File: config.mk
export PLATFORM = ihp-sg13g2
export DESIGN_NAME = bram_mult_seq
export DESIGN_NICKNAME = d
export VERILOG_FILES = /design/src/rtl/bram_mult_pkg.sv /design/src/rtl/bram_mult_seq_mult_pipe.sv /design/src/rtl/bram_mult_seq.sv
export SDC_FILE = /design/constraint.sdc
export NUM_CORES = 1
export LEC_CHECK = 0
export BUFFER_PORTS_ARGS = -buffer_cell sg13g2_buf_2
export CAP_MARGIN = 20
export CORE_AREA = 35 35 178 323
export CTS_BUF_LIST = sg13g2_buf_4
export DETAILED_ROUTE_END_ITERATION = 12
export DIE_AREA = 0 0 213 358
export GPL_TIMING_DRIVEN = 0
export PLACE_DENSITY = 0.83
export SLEW_MARGIN = 15
export SYNTH_ARGS = -nofsm -noshare
export SYNTH_HDL_FRONTEND = slang
export SYNTH_SLANG_ARGS = --single-unit
File: constraint.sdc
create_clock -name clk -period 6.5 [get_ports clk]
set_input_delay 0.975 -clock clk [delete_from_list [all_inputs] [get_ports clk]]
set_output_delay 0.975 -clock clk [all_outputs]
set_load 0.005 [all_outputs]
File: src/rtl/bram_mult_pkg.sv
// Shared types and operand-packing constants for the BRAM-fed multiply sequencer.
// A RAM word holds one operand pair packed as {b, a}.
package bram_mult_pkg;

  typedef enum logic [1:0] {
    IDLE  = 2'd0,
    RUN   = 2'd1,
    DRAIN = 2'd2,
    DONE  = 2'd3
  } state_e;

  localparam int A_LSB = 0;

  function automatic int b_lsb(input int width);
    return A_LSB + width;
  endfunction

endpackage

File: src/rtl/bram_mult_seq_mult_pipe.sv
// Unsigned WIDTH x WIDTH multiplier followed by MULT_STAGES register stages with a
// travelling valid bit; the final stage holds its product while no new one arrives.
module mult_pipe #(
  parameter int WIDTH       = 16,
  parameter int MULT_STAGES = 2
) (
  input  logic                 clk,
  input  logic                 rst,
  input  logic                 in_vld,
  input  logic [WIDTH-1:0]     in_a,
  input  logic [WIDTH-1:0]     in_b,
  output logic                 out_vld,
  output logic [2*WIDTH-1:0]   out_prod,
  output logic                 pend
);

  localparam int PROD_W = 2 * WIDTH;
  localparam int LAST   = MULT_STAGES - 1;

  logic [PROD_W-1:0]      prod_full;
  logic [PROD_W-1:0]      prod_q [MULT_STAGES];
  logic [PROD_W-1:0]      prod_d [MULT_STAGES];
  logic [MULT_STAGES-1:0] vld_q;
  logic [MULT_STAGES-1:0] vld_d;

  // Full-width product; the delay stages behind it let synthesis retime the array.
  assign prod_full = {{WIDTH{1'b0}}, in_a} * {{WIDTH{1'b0}}, in_b};

  always_comb begin
    vld_d     = '0;
    vld_d[0]  = in_vld;
    prod_d[0] = in_vld ? prod_full : prod_q[0];
    for (int k = 1; k < MULT_STAGES; k++) begin
      vld_d[k]  = vld_q[k-1];
      prod_d[k] = vld_q[k-1] ? prod_q[k-1] : prod_q[k];
    end
    // Anything not yet at the output stage counts as still in flight.
    pend = in_vld;
    for (int k = 0; k < LAST; k++) begin
      pend = pend | vld_q[k];
    end
  end

  // Stage boundary: inner data stages carry no reset, the visible output stage does.
  always_ff @(posedge clk) begin
    for (int k = 0; k < LAST; k++) begin
      prod_q[k] <= prod_d[k];
    end
    if (rst) begin
      vld_q        <= '0;
      prod_q[LAST] <= '0;
    end else begin
      vld_q        <= vld_d;
      prod_q[LAST] <= prod_d[LAST];
    end
  end

  assign out_vld  = vld_q[LAST];
  assign out_prod = prod_q[LAST];

endmodule

File: src/rtl/bram_mult_seq.sv
// Walks a RAM of packed {b,a} operand pairs, streams them through mult_pipe and
// presents one product per cycle. Optional running sum enabled by BRAM_MULT_ACC_EN.
module bram_mult_seq
  import bram_mult_pkg::*;
#(
  parameter int WIDTH       = 16,
  parameter int DEPTH       = 16,
  parameter int ADDR_W      = $clog2(DEPTH),
  parameter int MULT_STAGES = 2
) (
  input  logic                  clk,
  input  logic                  rst,
  input  logic                  start_stop,
  input  logic                  loop,
  output logic                  mem_en,
  output logic [ADDR_W-1:0]     mem_addr,
  input  logic [2*WIDTH-1:0]    mem_rdata,
  output logic [2*WIDTH-1:0]    y,
  output logic                  y_valid,
  output logic                  busy,
  output logic                  done
`ifdef BRAM_MULT_ACC_EN
  ,
  output logic [2*WIDTH+ADDR_W-1:0] acc
`endif
);

  localparam int                PROD_W    = 2 * WIDTH;
  localparam int                B_LSB     = b_lsb(WIDTH);
  localparam logic [ADDR_W-1:0] LAST_ADDR = ADDR_W'(DEPTH - 1);

  state_e            state_q, state_d;
  logic [ADDR_W-1:0] addr_q, addr_d;
  logic              loop_q, loop_d;
  logic              rd_vld_q, rd_vld_d;
  logic              run_start;
  logic              pipe_pend;

  always_comb begin
    state_d   = state_q;
    addr_d    = addr_q;
    loop_d    = loop_q;
    mem_en    = 1'b0;
    run_start = 1'b0;
    case (state_q)
      IDLE: begin
        if (start_stop) begin
          state_d   = RUN;
          loop_d    = loop;
          addr_d    = '0;
          run_start = 1'b1;
        end
      end
      RUN: begin
        // start_stop low simply withholds the read; the address is kept for resume.
        if (start_stop) begin
          mem_en = 1'b1;
          if (addr_q == LAST_ADDR) begin
            addr_d = '0;
            if (!loop_q) state_d = DRAIN;
          end else begin
            addr_d = addr_q + ADDR_W'(1);
          end
        end
      end
      DRAIN: begin
        if (!pipe_pend) state_d = DONE;
      end
      DONE: begin
        if (!start_stop) state_d = IDLE;
      end
      default: state_d = IDLE;
    endcase
  end

  assign rd_vld_d = mem_en;

  // Stage boundary: read request -> RAM data valid.
  always_ff @(posedge clk) begin
    if (rst) begin
      state_q  <= IDLE;
      addr_q   <= '0;
      loop_q   <= 1'b0;
      rd_vld_q <= 1'b0;
    end else begin
      state_q  <= state_d;
      addr_q   <= addr_d;
      loop_q   <= loop_d;
      rd_vld_q <= rd_vld_d;
    end
  end

  mult_pipe #(
    .WIDTH       (WIDTH),
    .MULT_STAGES (MULT_STAGES)
  ) u_mult_pipe (
    .clk      (clk),
    .rst      (rst),
    .in_vld   (rd_vld_q),
    .in_a     (mem_rdata[A_LSB +: WIDTH]),
    .in_b     (mem_rdata[B_LSB +: WIDTH]),
    .out_vld  (y_valid),
    .out_prod (y),
    .pend     (pipe_pend)
  );

  assign mem_addr = addr_q;
  assign busy     = (state_q == RUN) || (state_q == DRAIN);
  assign done     = (state_q == DONE);

`ifdef BRAM_MULT_ACC_EN
  localparam int ACC_W = PROD_W + ADDR_W;

  logic [ACC_W-1:0] acc_q, acc_d;

  always_comb begin
    acc_d = acc_q;
    if (run_start)    acc_d = '0;
    else if (y_valid) acc_d = acc_q + ACC_W'(y);
  end

  // Stage boundary: product output -> running sum.
  always_ff @(posedge clk) begin
    if (rst) acc_q <= '0;
    else     acc_q <= acc_d;
  end

  assign acc = acc_q;
`endif

endmodule

==> impl_metrics.sql, run 1 <==
INSERT INTO impl_metrics (metric_group, metric, value, unit) VALUES
('run_status', 'status', 'completed', ''),
('sta', 'finalMaxSlewViolations', '0', ''),
('global_route', 'grt_pass1_vias', '14700', ''),
('power', 'power.leakage', '868', 'nW'),
('yosys', 'synth_cells', '2339', ''),
('layout', 'num_antenna_cells', '0', ''),
('routing', 'wl_metal2', '31.5', 'mm'),
('floorplan', 'floorplan.core_area', '0.0404', 'mm^2'),
('layout', 'layout.nets', '2613', ''),
('power', 'vdd.ir_drop.worst', '0.00691', 'V'),
('sta', 'tightest_slew', '0.417', 'ns'),
('global_route', 'gr-usage-all-layers', '0.109', ''),
('setup_path', 'worst_ep_arrival_time', '6.06', 'ns'),
('flow_run', 'maxCapViolCount', '0', ''),
('clock_network', 'tritoncts', 'done', ''),
('sta', 'timing.setup.tns', '0', 'ns'),
('routing', 'wire_per_inst', '25.1', 'um'),
('yosys', 'synth_seq_area_share', '0.138', ''),
('clock_network', 'cts_h_tree_depth', '4', ''),
('global_route', 'initial_antenna_violation_count', '0', ''),
('yosys', 'syn_area', '0.0262', 'mm^2'),
('yosys', 'netlist.area_leader.share', '0.180', ''),
('sta', 'hold-worst-slack', '0.292', 'ns'),
('sta', 'final_hold_violations', '0', ''),
('sta', 'timing.final.setup_violations', '0', ''),
('global_route', 'grt_first_pass_wirelength', '98.0', 'mm'),
('hold_path', 'min-delay-start', 'u_mult_pipe.prod_q[0][13]', ''),
('routing', 'average_vias_per_placed_instance', '6.45', ''),
('layout', 'drive_above_1_share', '0.0480', ''),
('routing', 'route.detailed.drc', '0', ''),
('yosys', 'count_of_unique_library_cells_instantiated_by_yosys', '33', ''),
('sta', 'grt_setup_unrepaired', 'no', ''),
('yosys', 'synth-main-ff-cell', 'sg13g2_dfrbpq_1', ''),
('setup_path', 'worst_r2r_path_depth', '7', ''),
('routing', 'dr_vias', '16600', ''),
('clock_network', 'postCtsHoldBufs', '0', ''),
('clock_network', 'ctsLongestPathBuffers', '3', ''),
('place', 'buffer_ports.inserted', '44', ''),
('sta', 'max_freq', '171', 'MHz'),
('setup_path', 'path_max_fanout', '8', ''),
('sta', 'final_worst_path_cycle_share', '0.901', ''),
('layout', 'layout.filler_cells', '2243', ''),
('hold_path', 'min_delay_path_depth', '2', ''),
('setup_path', 'timing.critical_path.to_type', 'flop', ''),
('clock_network', 'insertion_delay_to_the_later_sink_of_the_worst_skew_pair', '0.33', 'ns'),
('clock_network', 'cts_sinks', '74', ''),
('yosys', 'post_synth_main_area_contributors', 'sg13g2_xnor2_1 (18%), sg13g2_dfrbpq_1 (14%), sg13g2_nand2_1 (11%)', ''),
('routing', 'drt_wl_total', '64.7', 'mm'),
('yosys', 'synthesis.yosys.warnings', '1', ''),
('setup_path', 'timing.critical_path.from_type', 'input pin', ''),
('global_route', 'grt.overflow.total', '0', ''),
('clock_network', 'ctsRootBufferMaster', 'sg13g2_buf_4', ''),
('setup_path', 'crit_start', 'mem_rdata[0]', ''),
('power', 'power_density', '164', 'mW/mm^2'),
('setup_path', 'crit_buf_inv', '9', ''),
('floorplan', 'dieWidth', '213', 'um'),
('routing', 'metal3_length', '21.1', 'mm'),
('setup_path', 'critical_path_class', 'in -> reg', ''),
('floorplan', 'dieHeight', '358', 'um'),
('setup_path', 'timing.critical_path.required', '6.70', 'ns'),
('yosys', 'postSynthRegisterBits', '74', ''),
('place', 'gp_congestion', '0.533', ''),
('setup_path', 'slowest_stage', 'sg13g2_a221oi_1', ''),
('routing', 'drt_first_pass_iters', '5', ''),
('routing', 'routed-wl-metal4', '12.0', 'mm'),
('setup_path', 'crit_top_cell', 'sg13g2_xnor2_1', ''),
('clock_network', 'cts_setup_buffers', '0', ''),
('sta', 'fanout_violations', '0', ''),
('yosys', 'syn_area_per_cell', '11.2', 'um^2'),
('global_route', 'grt_max_degree', '9', ''),
('layout', 'syn_to_final_growth', '7.66', '%');
## through the flow
step                cell area (um^2)  std cells  power (mW)   util  worst slack [ns]
global placement               27100       2456        4.21  0.671             0.951
detailed placement             27800       2550        4.35  0.688             0.455
finish                         28200       2581        4.63  0.698             0.642
floorplan                      26700       2412        3.62      -              2.05
CTS                            28200       2581        4.61  0.698             0.777
global route                   28200       2581        5.04  0.698             0.403
## layout make-up
cell class / instances / area (um^2) / share of cell area
clock buffers: 25 / 363 / 0.0129
multi-input cells: 1995 / 20600 / 0.730
plain buffers: 211 / 1650 / 0.0587
tie cells: 74 / 537 / 0.0190
inverters: 58 / 316 / 0.0112
repair buffers: 138 / 1080 / 0.0383
flip-flops and latches: 74 / 3630 / 0.129
clock inverters: 6 / 32.7 / 0.00116
## cell usage in the layout (no fill, tap or decap), drive strengths merged, types with 36 or more instances in the layout
cell type,n
a21o,50
a21oi,170
a22oi,50
and2,78
buf,374
dfrbpq,74
inv,64
nand2,408
nand2b,87
nand3,55
nand4,36
nor2,142
o21ai,214
or2,68
tiehi,74
xnor2,325
xor2,115
## where the power goes
part / internal [mW] / switching, mW
clock network: 0.143 / 0.118
registers: 0.747 / 0.0319
logic: 1.49 / 2.10
total: 2.38 / 2.25
## synthesized netlist by cell type, types with 31 or more instances
| library cell | number |
|---|---|
| sg13g2_and2_1 | 78 |
| sg13g2_xor2_1 | 115 |
| sg13g2_nand3_1 | 55 |
| sg13g2_buf_2 | 40 |
| sg13g2_o21ai_1 | 214 |
| sg13g2_nand2b_1 | 87 |
| sg13g2_a22oi_1 | 50 |
| sg13g2_a21o_1 | 50 |
| sg13g2_xnor2_1 | 325 |
| sg13g2_nor2_1 | 142 |
| sg13g2_buf_1 | 164 |
| sg13g2_a21oi_1 | 165 |
| sg13g2_or2_1 | 68 |
| sg13g2_a221oi_1 | 33 |
| sg13g2_nor2b_1 | 31 |
| sg13g2_nand4_1 | 36 |
| sg13g2_nand2_1 | 408 |
| sg13g2_dfrbpq_1 | 74 |
| sg13g2_inv_1 | 58 |
## cell families (layout without fill, tap and decap cells)
group,after synthesis,in the layout,synth area share
flip-flops,74,74,0.138
multiplexers,30,30,0.0208
AO/OA/AOI/OAI,517,517,0.197
buffers and inverters,269,438,0.0752
XOR/XNOR,440,440,0.244
other,1,74,0.000277
AND/OR/NAND/NOR,1008,1008,0.324
## final timing paths
kind                                    end  slack [ns]
hold / removal    u_mult_pipe.prod_q[1][13]        0.29
setup / recovery  u_mult_pipe.prod_q[0][30]        0.64
setup reg to reg  u_mult_pipe.prod_q[1][28]        5.28
hold reg to reg   u_mult_pipe.prod_q[1][13]        0.29
## routing by layer
| layer | up-vias | share of wire | GRT usage |
|---|---|---|---|
| Metal1 | 8213 | - | - |
| Metal2 | 7308 | 0.49 | 0.294 |
| Metal3 | 1107 | 0.33 | 0.124 |
| Metal4 | 20 | 0.19 | 0.0383 |
| Metal5 | - | 0.00054 | 0 |
## tightest hold or removal path, stage by stage (launching register included)
cell and delay [ns]:
sg13g2_dfrbpq_1 0.18, sg13g2_nand2_1 0.04, sg13g2_a21oi_1 0.05
## registers in the layout, indices dropped and copies added (netlist names)
signal / count
mem_addr: 4
state_q: 2
u_mult_pipe.vld_q: 2
rd_vld_q: 1
loop_q: 1
u_mult_pipe.prod_q: 64
Note: power is estimated with default switching activity, not from simulation.
==> run 2: changes to the inputs <==
--- a/config.mk
+++ b/config.mk
@@ -7,12 +7,12 @@
 export LEC_CHECK = 0
 export BUFFER_PORTS_ARGS = -buffer_cell sg13g2_buf_2
 export CAP_MARGIN = 20
-export CORE_AREA = 35 35 178 323
+export CORE_AREA = 35 35 184 335
 export CTS_BUF_LIST = sg13g2_buf_4
 export DETAILED_ROUTE_END_ITERATION = 12
-export DIE_AREA = 0 0 213 358
+export DIE_AREA = 0 0 219 370
 export GPL_TIMING_DRIVEN = 0
-export PLACE_DENSITY = 0.83
+export PLACE_DENSITY = 0.8
 export SLEW_MARGIN = 15
 export SYNTH_ARGS = -nofsm -noshare
 export SYNTH_HDL_FRONTEND = slang
==> constraint.sdc (replaced) <==
create_clock -name clk -period 5 [get_ports clk]
set_input_delay 0.75 -clock clk [delete_from_list [all_inputs] [get_ports clk]]
set_output_delay 0.75 -clock clk [all_outputs]
set_load 0.005 [all_outputs]
==> run 2 against run 1 <==
  * Sequential cell count unchanged
  * Count of clock-buffer cells in the layout unchanged
  * Hold slack better by 0.0014 ns
  * Critical path depth down 2
==> impl_metrics.sql, run 2 (synthesis results as in run 1) <==
INSERT INTO impl_metrics (metric_group, metric, value, unit) VALUES
('sta', 'hold-worst-slack', '0.293', 'ns'),
('routing', 'dr.first_iter.drc_count', '1379', ''),
('floorplan', 'floorplan.initialDensity', '0.597', ''),
('global_route', 'gr-usage-all-layers', '0.102', ''),
('floorplan', 'design.die.area', '0.0810', 'mm^2'),
('sta', 'timing.max_slew.rel_slack', '0.852', ''),
('layout', 'mostFrequentLayoutCell', 'sg13g2_nand2_1', ''),
('routing', 'dr_vias', '16800', ''),
('place', 'placedCellCount', '2550', ''),
('routing', 'drt_wl_total', '65.9', 'mm'),
('place', 'dp_hpwl', '56.8', 'mm'),
('place', 'gp_congestion', '0.520', ''),
('floorplan', 'dieHeight', '370', 'um'),
('clock_network', 'ctsRootBufferMaster', 'sg13g2_buf_4', ''),
('place', 'dpl_cell_area', '0.0278', 'mm^2'),
('power', 'total_power', '6.32', 'mW'),
('setup_path', 'crit_start', 'mem_rdata[3]', ''),
('sta', 'max_freq', '210', 'MHz'),
('setup_path', 'path_max_fanout', '8', ''),
('layout', 'largest_reg_flops', '64', ''),
('setup_path', 'slowest_delay', '0.31', 'ns'),
('power', 'power.share.clock', '0.053', ''),
('sta', 'final_worst_path_cycle_share', '0.954', ''),
('power', 'seqPwrFrac', '0.161', ''),
('clock_network', 'path_clk_slew', '0.04', 'ns'),
('layout', 'layout.nets', '2652', ''),
('power', 'p_switching', '3.04', 'mW'),
('setup_path', 'worstReg2RegStart', 'u_mult_pipe.vld_q[0]', ''),
('routing', 'wire_per_inst', '25.1', 'um'),
('layout', 'num_antenna_cells', '0', ''),
('floorplan', 'row_count', '78', ''),
('setup_path', 'capturing_point_of_the_worst_reg2reg_path', 'u_mult_pipe.prod_q[1][30]', ''),
('floorplan', 'floorplan.core_area', '0.0439', 'mm^2'),
('setup_path', 'slowest_stage', 'sg13g2_or4_2', ''),
('global_route', 'initial_antenna_violation_count', '0', ''),
('setup_path', 'timing.critical_path.required', '5.20', 'ns'),
('sta', 'fanout_violations', '0', ''),
('setup_path', 'crit_top_cell', 'sg13g2_o21ai_1', ''),
('power', 'power_density', '220', 'mW/mm^2'),
('setup_path', 'critPathCapture', 'u_mult_pipe.prod_q[0][30]', ''),
('clock_network', 'cts_sinks', '74', ''),
('global_route', 'grt_pass1_vias', '14800', ''),
('flow_run', 'maxCapViolCount', '0', ''),
('floorplan', 'nWellTaps', '0', ''),
('routing', 'route.detailed.drc', '0', ''),
('layout', 'layout.cells.non_filler', '2620', ''),
('setup_path', 'worst_r2r_path_depth', '7', ''),
('global_route', 'grt_first_pass_wirelength', '98.6', 'mm'),
('setup_path', 'timing.critical_path.to_type', 'flop', ''),
('layout', 'finish.instance_area', '0.0287', 'mm^2'),
('sta', 'finalClockSkew', '0.00665', 'ns'),
('setup_path', 'timing.critical_path.from_type', 'input pin', ''),
('routing', 'routed-wl-metal4', '11.8', 'mm'),
('sta', 'clock_period_minus_final_worst_setup_slack', '4.77', 'ns'),
('sta', 'finalMaxSlewViolations', '0', ''),
('clock_network', 'tritoncts', 'done', ''),
('global_route', 'grt.overflow.total', '0', ''),
('setup_path', 'r2r_slack', '3.75', 'ns'),
('floorplan', 'dieWidth', '219', 'um'),
('layout', 'most_frequent_cells_in_the_layout', 'sg13g2_nand2_1 (407), sg13g2_xnor2_1 (325), sg13g2_buf_1 (249), sg13g2_o21ai_1 (214), sg13g2_a21oi_1 (161)', ''),
('routing', 'wl_metal2', '32.7', 'mm'),
('setup_path', 'worst_ep_arrival_time', '4.97', 'ns'),
('hold_path', 'hp-class', 'reg -> reg', ''),
('sta', 'tightest_slew', '0.372', 'ns'),
('global_route', 'grt_max_degree', '9', ''),
('sta', 'final_hold_violations', '0', ''),
('routing', 'metal3_length', '21.4', 'mm'),
('clock_network', 'tritoncts_buffer_count', '25', ''),
('setup_path', 'critical_path_class', 'in -> reg', ''),
('place', 'buffer_ports.inserted', '44', ''),
('run_status', 'status', 'completed', ''),
('power', 'vdd.ir_drop.worst', '0.0106', 'V'),
('sta', 'timing.final.setup_violations', '0', ''),
('floorplan', 'io_pins', '76', ''),
('layout', 'drive_above_1_share', '0.0691', ''),
('clock_network', 'cts_h_tree_depth', '4', ''),
('power', 'power.leakage', '1070', 'nW'),
('clock_network', 'insertion_delay_to_the_later_sink_of_the_worst_skew_pair', '0.32', 'ns'),
('power', 'cell_internal_pwr', '3.28', 'mW'),
('power', 'switching_share', '0.481', ''),
('routing', 'average_vias_per_placed_instance', '6.40', ''),
('clock_network', 'ctsLongestPathBuffers', '3', ''),
('layout', 'syn_to_final_growth', '9.54', '%'),
('layout', 'largest-register', 'u_mult_pipe.prod_q', ''),
('power', 'combinationalPowerShare', '0.786', ''),
('routing', 'drt_first_pass_iters', '5', ''),
('routing', 'ant_nets_after_route', '0', '');
## run 2: cell types whose count changed in the layout (fill, tap and decap cells not counted), moves of 2 or more
cell and delta:
sg13g2_buf_2 +40, sg13g2_buf_1 -9, sg13g2_buf_4 +5, sg13g2_a21oi_1 -4, sg13g2_a21oi_2 +4, sg13g2_buf_8 +3
sg13g2_nor3_1 -2, sg13g2_nor3_2 +2
## run 2: final cells by class
| type | instances | area, um^2 |
|---|---|---|
| repair buffers | 178 | 1520 |
| clock buffers | 25 | 363 |
| flip-flops and latches | 74 | 3630 |
| clock inverters | 6 | 32.7 |
| fillers | 2453 | 15200 |
| tie cells | 74 | 537 |
| multi-input cells | 1995 | 20700 |
| plain buffers | 210 | 1650 |
| inverters | 58 | 316 |
## run 2: timing repair
action                                  CTS  global route
pin swaps                                 9            32
endpoints found under the setup margin   10             9
setup buffers                            12            28
gates resized for setup                  15            37
hold buffers                              0             0
## run 2: critical path: cells and delay by family
| kind | cells | cell delay, ns |
|---|---|---|
| AO/OA/AOI/OAI | 13 | 1.68 |
| XOR/XNOR | 6 | 1.04 |
| buffers and inverters | 6 | 0.80 |
| AND/OR/NAND/NOR | 3 | 0.59 |
| multiplexers | 1 | 0.10 |
## run 2: how the worst min path moves through the flow
stage                              start                        end  slack [ns]  depth (start not counted)
2_1_floorplan  u_mult_pipe.prod_q[0][27]  u_mult_pipe.prod_q[0][27]        0.26                          2
3_3_place_gp   u_mult_pipe.prod_q[0][27]  u_mult_pipe.prod_q[0][27]        0.27                          2
3_5_place_dp   u_mult_pipe.prod_q[0][27]  u_mult_pipe.prod_q[0][27]        0.28                          2
4_1_cts        u_mult_pipe.prod_q[0][27]  u_mult_pipe.prod_q[0][27]        0.29                          2
5_1_grt        u_mult_pipe.prod_q[0][27]  u_mult_pipe.prod_q[0][27]        0.31                          2
6_report       u_mult_pipe.prod_q[0][27]  u_mult_pipe.prod_q[0][27]        0.29                          2
## run 2: metal layers
metal,vias up,part of all wire,GRT usage
Metal4,24,0.18,0.0351
Metal3,1047,0.32,0.118
Metal1,8280,-,-
Metal5,-,0.00085,0
Metal2,7414,0.50,0.277
## run 2: power groups by stage
stage	Clock, mW	Combinational, mW	Sequential (mW)
final	0.335	4.96	1.02
after global placement	0	4.49	1.03
after CTS	0.338	4.78	1.02
after floorplan	0	3.70	1.01
after global routing	0.365	5.46	1.03
after detailed placement	0	4.66	1.03
## run 2: metrics by stage
| step | setup WS (ns) | setup TNS [ns] | utilization |
|---|---|---|---|
| 2_1_floorplan | 0.772 | 0 | - |
| 3_3_place_gp | -0.344 | -1.37 | 0.618 |
| 3_5_place_dp | -0.799 | -6.18 | 0.634 |
| 4_1_cts | 0.00350 | 0 | 0.647 |
| 5_1_grt | -0.0144 | -0.0144 | 0.654 |
| 6_report | 0.232 | 0 | 0.654 |
